[src/rtl/score_glyph_fetch_pkg.sv]
// rtl/score_glyph_fetch_pkg.sv - shared constants and FSM encoding for the score glyph fetcher
//
// Purpose : constants shared by the BCD score counter and the glyph fetch engine.
//           SEG_W   - glyph (ROM data) width
//           ADDR_W  - ROM address width
//           DIGIT_W - width of one BCD digit
//           BLANK_CODE - ROM address holding the all-off glyph
//           fetch_state_e - 2-bit fetch FSM encoding
package score_glyph_fetch_pkg;

  localparam int SEG_W   = 10;
  localparam int ADDR_W  = 4;
  localparam int DIGIT_W = 4;

  localparam logic [ADDR_W-1:0] BLANK_CODE = 4'd10;

  typedef enum logic [1:0] {
    ST_IDLE    = 2'd0,
    ST_ISSUE   = 2'd1,
    ST_CAPTURE = 2'd2,
    ST_DONE    = 2'd3
  } fetch_state_e;

endpackage

[src/rtl/score_glyph_fetch_bcd_counter.sv]
// rtl/score_glyph_fetch_bcd_counter.sv - saturating decimal ripple counter holding the player score
//
// Purpose : NUM_DIGITS-digit BCD counter. clr has priority over inc; inc at all-9s is ignored.
// Ports   :
//   clk_i        in   system clock
//   rst_n_i      in   asynchronous active-low reset (score -> 0)
//   inc_i        in   add one to the score this cycle
//   clr_i        in   synchronous clear to zero
//   score_bcd_o  out  NUM_DIGITS*DIGIT_W live score, digit 0 (units) in [3:0]
module score_glyph_fetch_bcd_counter
  import score_glyph_fetch_pkg::*;
#(
  parameter int NUM_DIGITS = 4
) (
  input  logic                          clk_i,
  input  logic                          rst_n_i,
  input  logic                          inc_i,
  input  logic                          clr_i,
  output logic [NUM_DIGITS*DIGIT_W-1:0] score_bcd_o
);

  logic [NUM_DIGITS*DIGIT_W-1:0] score_q;
  logic [NUM_DIGITS*DIGIT_W-1:0] score_d;
  logic                          all_nines;

  always_comb begin
    all_nines = 1'b1;
    for (int i = 0; i < NUM_DIGITS; i++) begin
      if (score_q[i*DIGIT_W +: DIGIT_W] != 4'd9) all_nines = 1'b0;
    end
  end

  // Carry ripples upward through every digit that wraps 9 -> 0; the first
  // digit below 9 absorbs it. Saturation blocks the carry at the source.
  always_comb begin
    logic carry;
    score_d = score_q;
    carry   = inc_i & ~all_nines;
    for (int i = 0; i < NUM_DIGITS; i++) begin
      if (carry) begin
        if (score_q[i*DIGIT_W +: DIGIT_W] == 4'd9) begin
          score_d[i*DIGIT_W +: DIGIT_W] = '0;
        end else begin
          score_d[i*DIGIT_W +: DIGIT_W] = score_q[i*DIGIT_W +: DIGIT_W] + 4'd1;
          carry = 1'b0;
        end
      end
    end
    if (clr_i) score_d = '0;
  end

  always_ff @(posedge clk_i or negedge rst_n_i) begin
    if (!rst_n_i) begin
      score_q <= '0;
    end else begin
      score_q <= score_d;
    end
  end

  assign score_bcd_o = score_q;

endmodule

[src/rtl/score_glyph_fetch.sv]
// rtl/score_glyph_fetch.sv - score keeper and glyph ROM reader with atomic publish
//
// Purpose : keeps the BCD score and, on refresh, snapshots it and reads one glyph
//           per digit from an external 1-cycle registered ROM into a shadow buffer,
//           then publishes all glyphs in a single edge.
// Ports   :
//   clk_i        in   system clock
//   rst_n_i      in   asynchronous active-low reset
//   score_inc_i  in   +1 to score
//   score_clr_i  in   clear score (wins over inc)
//   refresh_i    in   request a glyph fetch (level sampled)
//   rom_addr_o   out  ADDR_W registered ROM address (0..10)
//   rom_data_i   in   SEG_W ROM glyph, valid the cycle after the ROM sampled the address
//   glyphs_o     out  NUM_DIGITS*SEG_W published glyphs, digit 0 in [SEG_W-1:0]
//   score_bcd_o  out  NUM_DIGITS*4 live BCD score
//   busy_o       out  fetch in progress (ISSUE, CAPTURE, DONE)
//   done_o       out  one-cycle pulse after glyphs were updated
module score_glyph_fetch
  import score_glyph_fetch_pkg::*;
#(
  parameter int NUM_DIGITS = 4,
  parameter int BLANK_LZ   = 1
) (
  input  logic                          clk_i,
  input  logic                          rst_n_i,
  input  logic                          score_inc_i,
  input  logic                          score_clr_i,
  input  logic                          refresh_i,
  output logic [ADDR_W-1:0]             rom_addr_o,
  input  logic [SEG_W-1:0]              rom_data_i,
  output logic [NUM_DIGITS*SEG_W-1:0]   glyphs_o,
  output logic [NUM_DIGITS*DIGIT_W-1:0] score_bcd_o,
  output logic                          busy_o,
  output logic                          done_o
);

  localparam int IDX_W = (NUM_DIGITS > 1) ? $clog2(NUM_DIGITS) : 1;

  logic [NUM_DIGITS*DIGIT_W-1:0]        score_bcd;
  fetch_state_e                         state_q;
  logic [IDX_W-1:0]                     idx_q;
  logic [NUM_DIGITS*DIGIT_W-1:0]        snap_q;
  logic [NUM_DIGITS-1:0][SEG_W-1:0]     shadow_q;
  logic [NUM_DIGITS-1:0][SEG_W-1:0]     glyphs_q;
  logic [ADDR_W-1:0]                    rom_addr_q;
  logic                                 busy_q;
  logic                                 done_q;
  logic                                 pending_q;

  score_glyph_fetch_bcd_counter #(
    .NUM_DIGITS (NUM_DIGITS)
  ) u_bcd_counter (
    .clk_i       (clk_i),
    .rst_n_i     (rst_n_i),
    .inc_i       (score_inc_i),
    .clr_i       (score_clr_i),
    .score_bcd_o (score_bcd)
  );

  // ROM address for digit i of a score: the digit itself, or the blank glyph
  // when it is a leading zero. The units digit always shows.
  function automatic logic [ADDR_W-1:0] digit_code(
    input logic [NUM_DIGITS*DIGIT_W-1:0] bcd,
    input int                            i
  );
    logic upper_zero;
    upper_zero = 1'b1;
    for (int j = 0; j < NUM_DIGITS; j++) begin
      if (j >= i && bcd[j*DIGIT_W +: DIGIT_W] != '0) upper_zero = 1'b0;
    end
    if (BLANK_LZ != 0 && i > 0 && upper_zero) return BLANK_CODE;
    return ADDR_W'(bcd[i*DIGIT_W +: DIGIT_W]);
  endfunction

  always_ff @(posedge clk_i or negedge rst_n_i) begin
    if (!rst_n_i) begin
      state_q    <= ST_IDLE;
      idx_q      <= '0;
      snap_q     <= '0;
      shadow_q   <= '0;
      glyphs_q   <= '0;
      rom_addr_q <= BLANK_CODE;
      busy_q     <= 1'b0;
      done_q     <= 1'b0;
      pending_q  <= 1'b0;
    end else begin
      done_q <= 1'b0;
      // Requests during a fetch collapse into a single follow-up fetch.
      if (refresh_i && state_q != ST_IDLE) pending_q <= 1'b1;

      unique case (state_q)
        ST_IDLE: begin
          if (refresh_i || pending_q) begin
            snap_q     <= score_bcd;
            pending_q  <= 1'b0;
            idx_q      <= '0;
            rom_addr_q <= digit_code(score_bcd, 0);
            busy_q     <= 1'b1;
            state_q    <= ST_ISSUE;
          end
        end
        ST_ISSUE: begin
          // Address stays put; the ROM registers it at the end of this cycle.
          state_q <= ST_CAPTURE;
        end
        ST_CAPTURE: begin
          shadow_q[idx_q] <= rom_data_i;
          if (int'(idx_q) == NUM_DIGITS - 1) begin
            state_q <= ST_DONE;
          end else begin
            idx_q      <= idx_q + IDX_W'(1);
            rom_addr_q <= digit_code(snap_q, int'(idx_q) + 1);
            state_q    <= ST_ISSUE;
          end
        end
        ST_DONE: begin
          glyphs_q <= shadow_q;
          done_q   <= 1'b1;
          busy_q   <= 1'b0;
          state_q  <= ST_IDLE;
        end
      endcase
    end
  end

  assign rom_addr_o  = rom_addr_q;
  assign glyphs_o    = glyphs_q;
  assign score_bcd_o = score_bcd;
  assign busy_o      = busy_q;
  assign done_o      = done_q;

endmodule

[config.mk]
export PLATFORM = ihp-sg13g2
export DESIGN_NAME = score_glyph_fetch
export DESIGN_NICKNAME = d
export VERILOG_FILES = /design/src/rtl/score_glyph_fetch_pkg.sv /design/src/rtl/score_glyph_fetch_bcd_counter.sv /design/src/rtl/score_glyph_fetch.sv
export SDC_FILE = /design/constraint.sdc
export NUM_CORES = 1
export LEC_CHECK = 0
export BUFFER_PORTS_ARGS = -buffer_cell sg13g2_buf_1
export CAP_MARGIN = 0
export CORE_ASPECT_RATIO = 0.5
export CORE_MARGIN = 22
export CORE_UTILIZATION = 35
export CTS_CLUSTER_SIZE = 7
export DETAILED_ROUTE_END_ITERATION = 8
export GPL_ROUTABILITY_DRIVEN = 0
export PLACE_DENSITY = 0.62
export SLEW_MARGIN = 15
export SYNTH_ARGS = -nofsm -noshare
export SYNTH_HDL_FRONTEND = slang
export SYNTH_SLANG_ARGS = --single-unit
export TNS_END_PERCENT = 20
[constraint.sdc]
create_clock -name clk_i -period 2.5 [get_ports clk_i]
set_clock_uncertainty 0.2 [all_clocks]
set_input_delay 0.25 -clock clk_i [delete_from_list [all_inputs] [get_ports clk_i]]
set_output_delay 0.25 -clock clk_i [all_outputs]
set_load 0.01 [all_outputs]
==> out/results.ini, run 1 <==
[critical_path]
path_max_fanout=8
start_kind=flop
worstReg2RegEnd=shadow_q[30]$_DFFE_PN0P_
reg2reg_slack_ns=0.83
criticalPathCategory=reg -> reg
rr_startpoint=idx_q[0]$_DFFE_PN0P_
crit_arrival_ns=1.70
r2r_cells=4
cp_data_required_time_ns=2.54
end_kind=flop

[sta]
rsz0062_at_grt=no
min_period_ns=1.666
fmax_ghz=0.6003
finalSetupViolCount=0
drv_slew=0
timing.hold.ws_ns=0.06563
drv_fanout=1
worst_pin_slew_ns=0.5849
finalCritPeriodShare_pct=66.63
final_hold_viol_count=0
setup-tns-final_ns=0
relSlewSlack_pct=76.67

[die]
core_um2=24840
io_pins=77
fp.dieH_um=157.4
fp.dieW_um=270.7
die_area_um2=42600
num_rows=29
initial_core_util_pct=36.22
n_tap_cell=0

[route]
ant_nets=0
wl_per_cell_um=30.48
drt-metal2-wl_mm=9.232
route.metal3.wl_mm=6.939
via_count=3249
firstDrtPassIters=4
viasPerCell=6.050
totalWireLength_mm=16.37
drcViolationCount=0
wl_metal4_um=194
drt-initial-drc-count=132

[clock_network]
clock-sinks=119
postCtsSetupBuffers=0
cts_tree=done
clk_latency_ns=0.36
clockBufferDepth=3
cts_buffers=49
clkTransAtPathRegs_ns=0.02
h-tree-depth=5
clockRootBuffer=buf_8

[synth]
synth_xor_area_share_pct=1.130
synth-compound-area-share_pct=4.093
ys_seq_area_share_pct=64.81
synth_comb_area_leader=multiplexers
yosys.area_share.simple_pct=8.633
yosysTopAreaCell=dfrbpq_1
synth_top_cell_area_share_pct=64.81
syn_nets=386
synth.mux.area_fraction_pct=18.56
synth_seq_cells=119
yosys.cell_types.count=32
synth_area_leaders=dfrbpq_1, mux2_1, nor2_1
yosysWarnings=1
postSynthAreaPerCell_um2=24.25
synthesis.area_um2=8996
syn_inst=371
ys.flop_type=dfrbpq_1

[cells_and_area]
final_nets=545
n_fill_cell=1391
antenna-diode-count=0
layout-drive-gt1-share_pct=11.17
fin_area_um2=11410
area_growth_pct=26.89

[grt]
grt.total_usage_pct=5.250
grt_first_pass_wirelength_mm=25.06
grt_max_degree=17
antenna_found_initial=0
grt_pass1_vias=3464
overflow=0

[placement]
hpwl_mm=11.86
placed_area_um2=9649
portBuffers=76

[pwr]
leakage_uw=0.9363
irDropWorstVdd_v=0.009828
power_per_cell_area_nw_per_um2=685.2

[job]
maxCapViolCount=0

[run_status]
outcome=complete, but fails checks
failed_checks=max-fanout violations

[hold_path]
hold_path.class=in -> async

==> cell usage after synthesis, drive strengths merged (4+ instances only) <==
cell and n:
inv 14, nand2 15, buf 16, a21oi 15, nor2b 6, dfrbpq 119, nand4 7, o21ai 12
xnor2 4, and2 8, nand3 7, a22oi 4, mux2 92, a21o 4, nor3 8, nor2 22
==> what timing repair did <==
action / CTS / global route
resized for setup: 0 / 0
hold endpoints to repair: 44 / 0
setup endpoints to repair: 0 / 0
hold buffers: 13 / 0
==> layer usage <==
| layer | up-vias | share of wire, % | GRT usage, % |
|---|---|---|---|
| Metal1 | 1731 | - | - |
| Metal2 | 1486 | 56 | 13.64 |
| Metal4 | 0 | 1.2 | 0.04213 |
| Metal3 | 32 | 42 | 8.032 |
| Metal5 | - | 0 | 0 |
==> flip-flops by register name (all words and copies together) (netlist names), 2 cells and up <==
| register | flops |
|---|---|
| shadow_q | 40 |
| snap_q | 12 |
| glyphs_o | 40 |
| u_bcd_counter.score_bcd_o | 16 |
| state_q | 2 |
| idx_q | 2 |
| rom_addr_o | 4 |
==> placed cells by master, fill, tap and decap left out, types with 5 or more instances in the layout <==
cell,count
inv_1,22
a21oi_1,15
mux2_1,92
and2_1,7
nor3_1,8
buf_16,16
nor2b_1,5
buf_8,33
o21ai_1,12
buf_2,5
nor2_1,21
dfrbpq_1,119
nand2_1,15
nand3_1,7
dlygate4sd3_1,13
nand4_1,7
buf_1,106
==> cell families after synthesis <==
logic type | after synthesis
simple gates | 86
compound gates | 37
xor+xnor | 7
mux | 92
flops | 119
buf+inv | 30
==> cell type report <==
class	count	area, um2	area share (%)
Timing Repair Buffer	124	1027	8.997
Multi-Input combinational cell	222	2916	25.54
Sequential cell	119	5830	51.07
Inverter	14	88.91	0.7789
Clock buffer	49	1504	13.18
Clock inverter	9	48.99	0.4292
==> power by group <==
group | switching, uW | internal (uW)
Clock | 729 | 1900
Combinational | 560 | 755
Sequential | 270 | 3600
Total | 1560 | 6260
==> critical path, cell delays in order (launching register included) <==
cell	delay, ns
dfrbpq_1	0.25
inv_1	0.15
nor3_1	0.50
buf_2	0.26
mux2_1	0.18
==> how the worst max path moves through the flow <==
stage / startpoint / endpoint / slack (ns) / cells past startpoint
floorplan: u_bcd_counter.score_bcd_o[3]$_DFFE_PN0P_ / u_bcd_counter.score_bcd_o[15]$_DFFE_PN0P_ / 1.18 / 6
global placement: idx_q[0]$_DFFE_PN0P_ / shadow_q[31]$_DFFE_PN0P_ / 0.87 / 4
detailed placement: idx_q[0]$_DFFE_PN0P_ / shadow_q[38]$_DFFE_PN0P_ / 0.82 / 4
CTS: idx_q[1]$_DFFE_PN0P_ / shadow_q[22]$_DFFE_PN0P_ / 0.84 / 4
global route: idx_q[1]$_DFFE_PN0P_ / shadow_q[22]$_DFFE_PN0P_ / 0.72 / 4
finish: idx_q[0]$_DFFE_PN0P_ / shadow_q[30]$_DFFE_PN0P_ / 0.83 / 4
==> through the flow <==
stage | setup WS (ns) | total power [uW] | util, % | instances
3_3_place_gp | 0.8654 | 5214 | 38.85 | 466
3_5_place_dp | 0.8163 | 5233 | 38.85 | 466
6_report | 0.8343 | 7821 | 45.96 | 537
2_1_floorplan | 1.180 | 4742 | - | 371
5_1_grt | 0.7154 | 8161 | 45.96 | 537
4_1_cts | 0.8393 | 7899 | 45.96 | 537
No activity file was read; power rests on OpenSTA's default activity.
==> run 2, diff against run 1 <==
==> constraint.sdc (replaced) <==
create_clock -name clk_i -period 1.6 [get_ports clk_i]
set_clock_uncertainty 0.2 [all_clocks]
set_input_delay 0.16 -clock clk_i [delete_from_list [all_inputs] [get_ports clk_i]]
set_output_delay 0.16 -clock clk_i [all_outputs]
set_load 0.01 [all_outputs]
==> run 2 against run 1 <==
Clock power up 57%. Sequential cell count unchanged. Sequential power up 56%. Core utilization up 0.60 points. Fmax up 14%. Highest routed layer unchanged. Global-route usage down 0.071 points. The run still ends with max-fanout violations unresolved. Critical path depth up 2. Final cell count up 2.0%. Wire length down 1.5%.
==> out/results.ini, run 2 (synthesis results as in run 1) <==
[run_status]
outcome=complete, but fails checks
failed_checks=max-fanout violations

[critical_path]
criticalPathCategory=reg -> reg
start_kind=flop
worstReg2RegEnd=u_bcd_counter.score_bcd_o[5]$_DFFE_PN0P_
cp_data_required_time_ns=1.64  ; -0.90 ns
crit_arrival_ns=1.50  ; -0.20 ns
reg2reg_slack_ns=0.14  ; -0.70 ns
r2r_cells=6  ; +2
path_cells=nor2b_2, and4_1, buf_1, and2_1, mux2_1, nor2b_1
crit_buf_inv=1  ; -1
path_max_fanout=6  ; -2
crit_cells=6  ; +2
slowest_stage=and4_1
slowest_delay_ns=0.27  ; -0.23 ns
critPathLaunch=u_bcd_counter.score_bcd_o[3]$_DFFE_PN0P_
end_kind=flop
path_delay_family=simple AND/OR/NAND/NOR gates
rr_startpoint=u_bcd_counter.score_bcd_o[3]$_DFFE_PN0P_

[sta]
drv_slew=0  ; unchanged
finalCritPeriodShare_pct=91.35  ; +25 points
final_hold_viol_count=0  ; unchanged
worst_pin_slew_ns=0.2628  ; -0.3221 ns
rsz0062_at_grt=no
finalSetupViolCount=0  ; unchanged
drv_fanout=1  ; unchanged
fmax_ghz=0.6842  ; +14%
relSlewSlack_pct=89.52  ; +13 points
setup-tns-final_ns=0  ; unchanged
min_period_ns=1.462  ; -0.2041 ns

[die]
die_area_um2=42600  ; unchanged
core_um2=24840  ; unchanged
initial_core_util_pct=36.22  ; unchanged
num_rows=29  ; unchanged
fp.dieW_um=270.7  ; unchanged
io_pins=77  ; unchanged
n_tap_cell=0  ; unchanged
fp.dieH_um=157.4  ; unchanged

[cells_and_area]
final_cells=548  ; +2.0%
layout-drive-gt1-share_pct=12.04  ; +0.87 points
antenna-diode-count=0  ; unchanged
n_fill_cell=1386  ; -0.36%
area_growth_pct=28.54
mostFrequentLayoutCells=dfrbpq_1, buf_1, mux2_1
seq_area_um2=5830  ; unchanged
final_nets=556  ; +2.0%
multiInputGateArea_um2=2916  ; unchanged
layout_commonest_cell=dfrbpq_1

[clock_network]
cts_buffers=49  ; unchanged
clk_latency_ns=0.36  ; about the same
clock-sinks=119  ; unchanged
h-tree-depth=5  ; unchanged
clockRootBuffer=buf_8
clkTransAtPathRegs_ns=0.02  ; about the same
postCtsSetupBuffers=0  ; unchanged
postCtsHoldBufs=13  ; unchanged
cts_resized=0  ; unchanged
clockBufferDepth=3  ; unchanged
cts_tree=done

[route]
drcViolationCount=0  ; unchanged
highest_layer=Metal4
wl_metal4_um=90  ; -54%
firstDrtPassIters=4  ; unchanged
viasPerCell=5.956  ; -1.6%
route.metal3.wl_mm=6.711  ; -3.3%
drt-metal2-wl_mm=9.311  ; +0.86%
totalWireLength_mm=16.11  ; -1.5%
drt-initial-drc-count=127  ; -3.8%
wl_per_cell_um=29.41  ; -3.5%
via_count=3264  ; +0.46%
ant_nets=0  ; unchanged

[grt]
grt_max_degree=17  ; unchanged
grt_pass1_vias=3574  ; +3.2%
grt.total_usage_pct=5.179  ; -0.071 points
grt_first_pass_wirelength_mm=25.08  ; +0.11%
antenna_found_initial=0  ; unchanged
overflow=0  ; unchanged

[pwr]
leakage_uw=0.9246  ; -1.3%
irDropWorstVdd_v=0.01060  ; +7.9%
power_per_cell_area_nw_per_um2=1063  ; +55%
power.total_uw=12290  ; +57%

[placement]
hpwl_mm=11.92  ; +0.54%
portBuffers=76  ; unchanged
placedCellCount=477  ; +2.4%

[hold_path]
hold_path.class=in -> async

[job]
maxCapViolCount=0  ; unchanged

run 2: routing by layer:
metal,up-vias,GRT usage [%]
Metal2,1488,13.44
Metal4,0,0
Metal5,-,0
Metal3,26,7.968
Metal1,1750,-
run 2: worst max path at each step:
| stage | endpoint | slack, ns |
|---|---|---|
| 2_1_floorplan | u_bcd_counter.score_bcd_o[15]$_DFFE_PN0P_ | 0.28 |
| 3_3_place_gp | u_bcd_counter.score_bcd_o[5]$_DFFE_PN0P_ | 0.18 |
| 3_5_place_dp | u_bcd_counter.score_bcd_o[5]$_DFFE_PN0P_ | 0.15 |
| 4_1_cts | u_bcd_counter.score_bcd_o[5]$_DFFE_PN0P_ | 0.13 |
| 5_1_grt | u_bcd_counter.score_bcd_o[7]$_DFFE_PN0P_ | 0.05 |
| 6_report | u_bcd_counter.score_bcd_o[5]$_DFFE_PN0P_ | 0.14 |
run 2: final cells by class:
type	count	share of cell area [%]
Multi-Input combinational cell	222	25.22
Clock inverter	9	0.4237
Timing Repair Buffer	135	10.17
Inverter	14	0.7689
Sequential cell	119	50.42
Clock buffer	49	13.01
run 2: power by group:
group	total (uW)	internal [uW]	switching, uW
Clock	4130	2970	1150
Sequential	6030	5630	405
Combinational	2130	1240	890
Total	12300	9850	2450
run 2: stage by stage:
step / area (um2) / worst slack [ns] / util [%] / hold WS (ns)
after floorplan: 8996 / 0.2801 / - / 0.01272
final: 11560 / 0.1384 / 46.56 / 0.08931
after CTS: 11560 / 0.1316 / 46.56 / 0.09650
after global routing: 11560 / 0.05394 / 46.56 / 0.09785
after global placement: 9798 / 0.1776 / 39.45 / 0.09079
after detailed placement: 9798 / 0.1489 / 39.45 / 0.09184
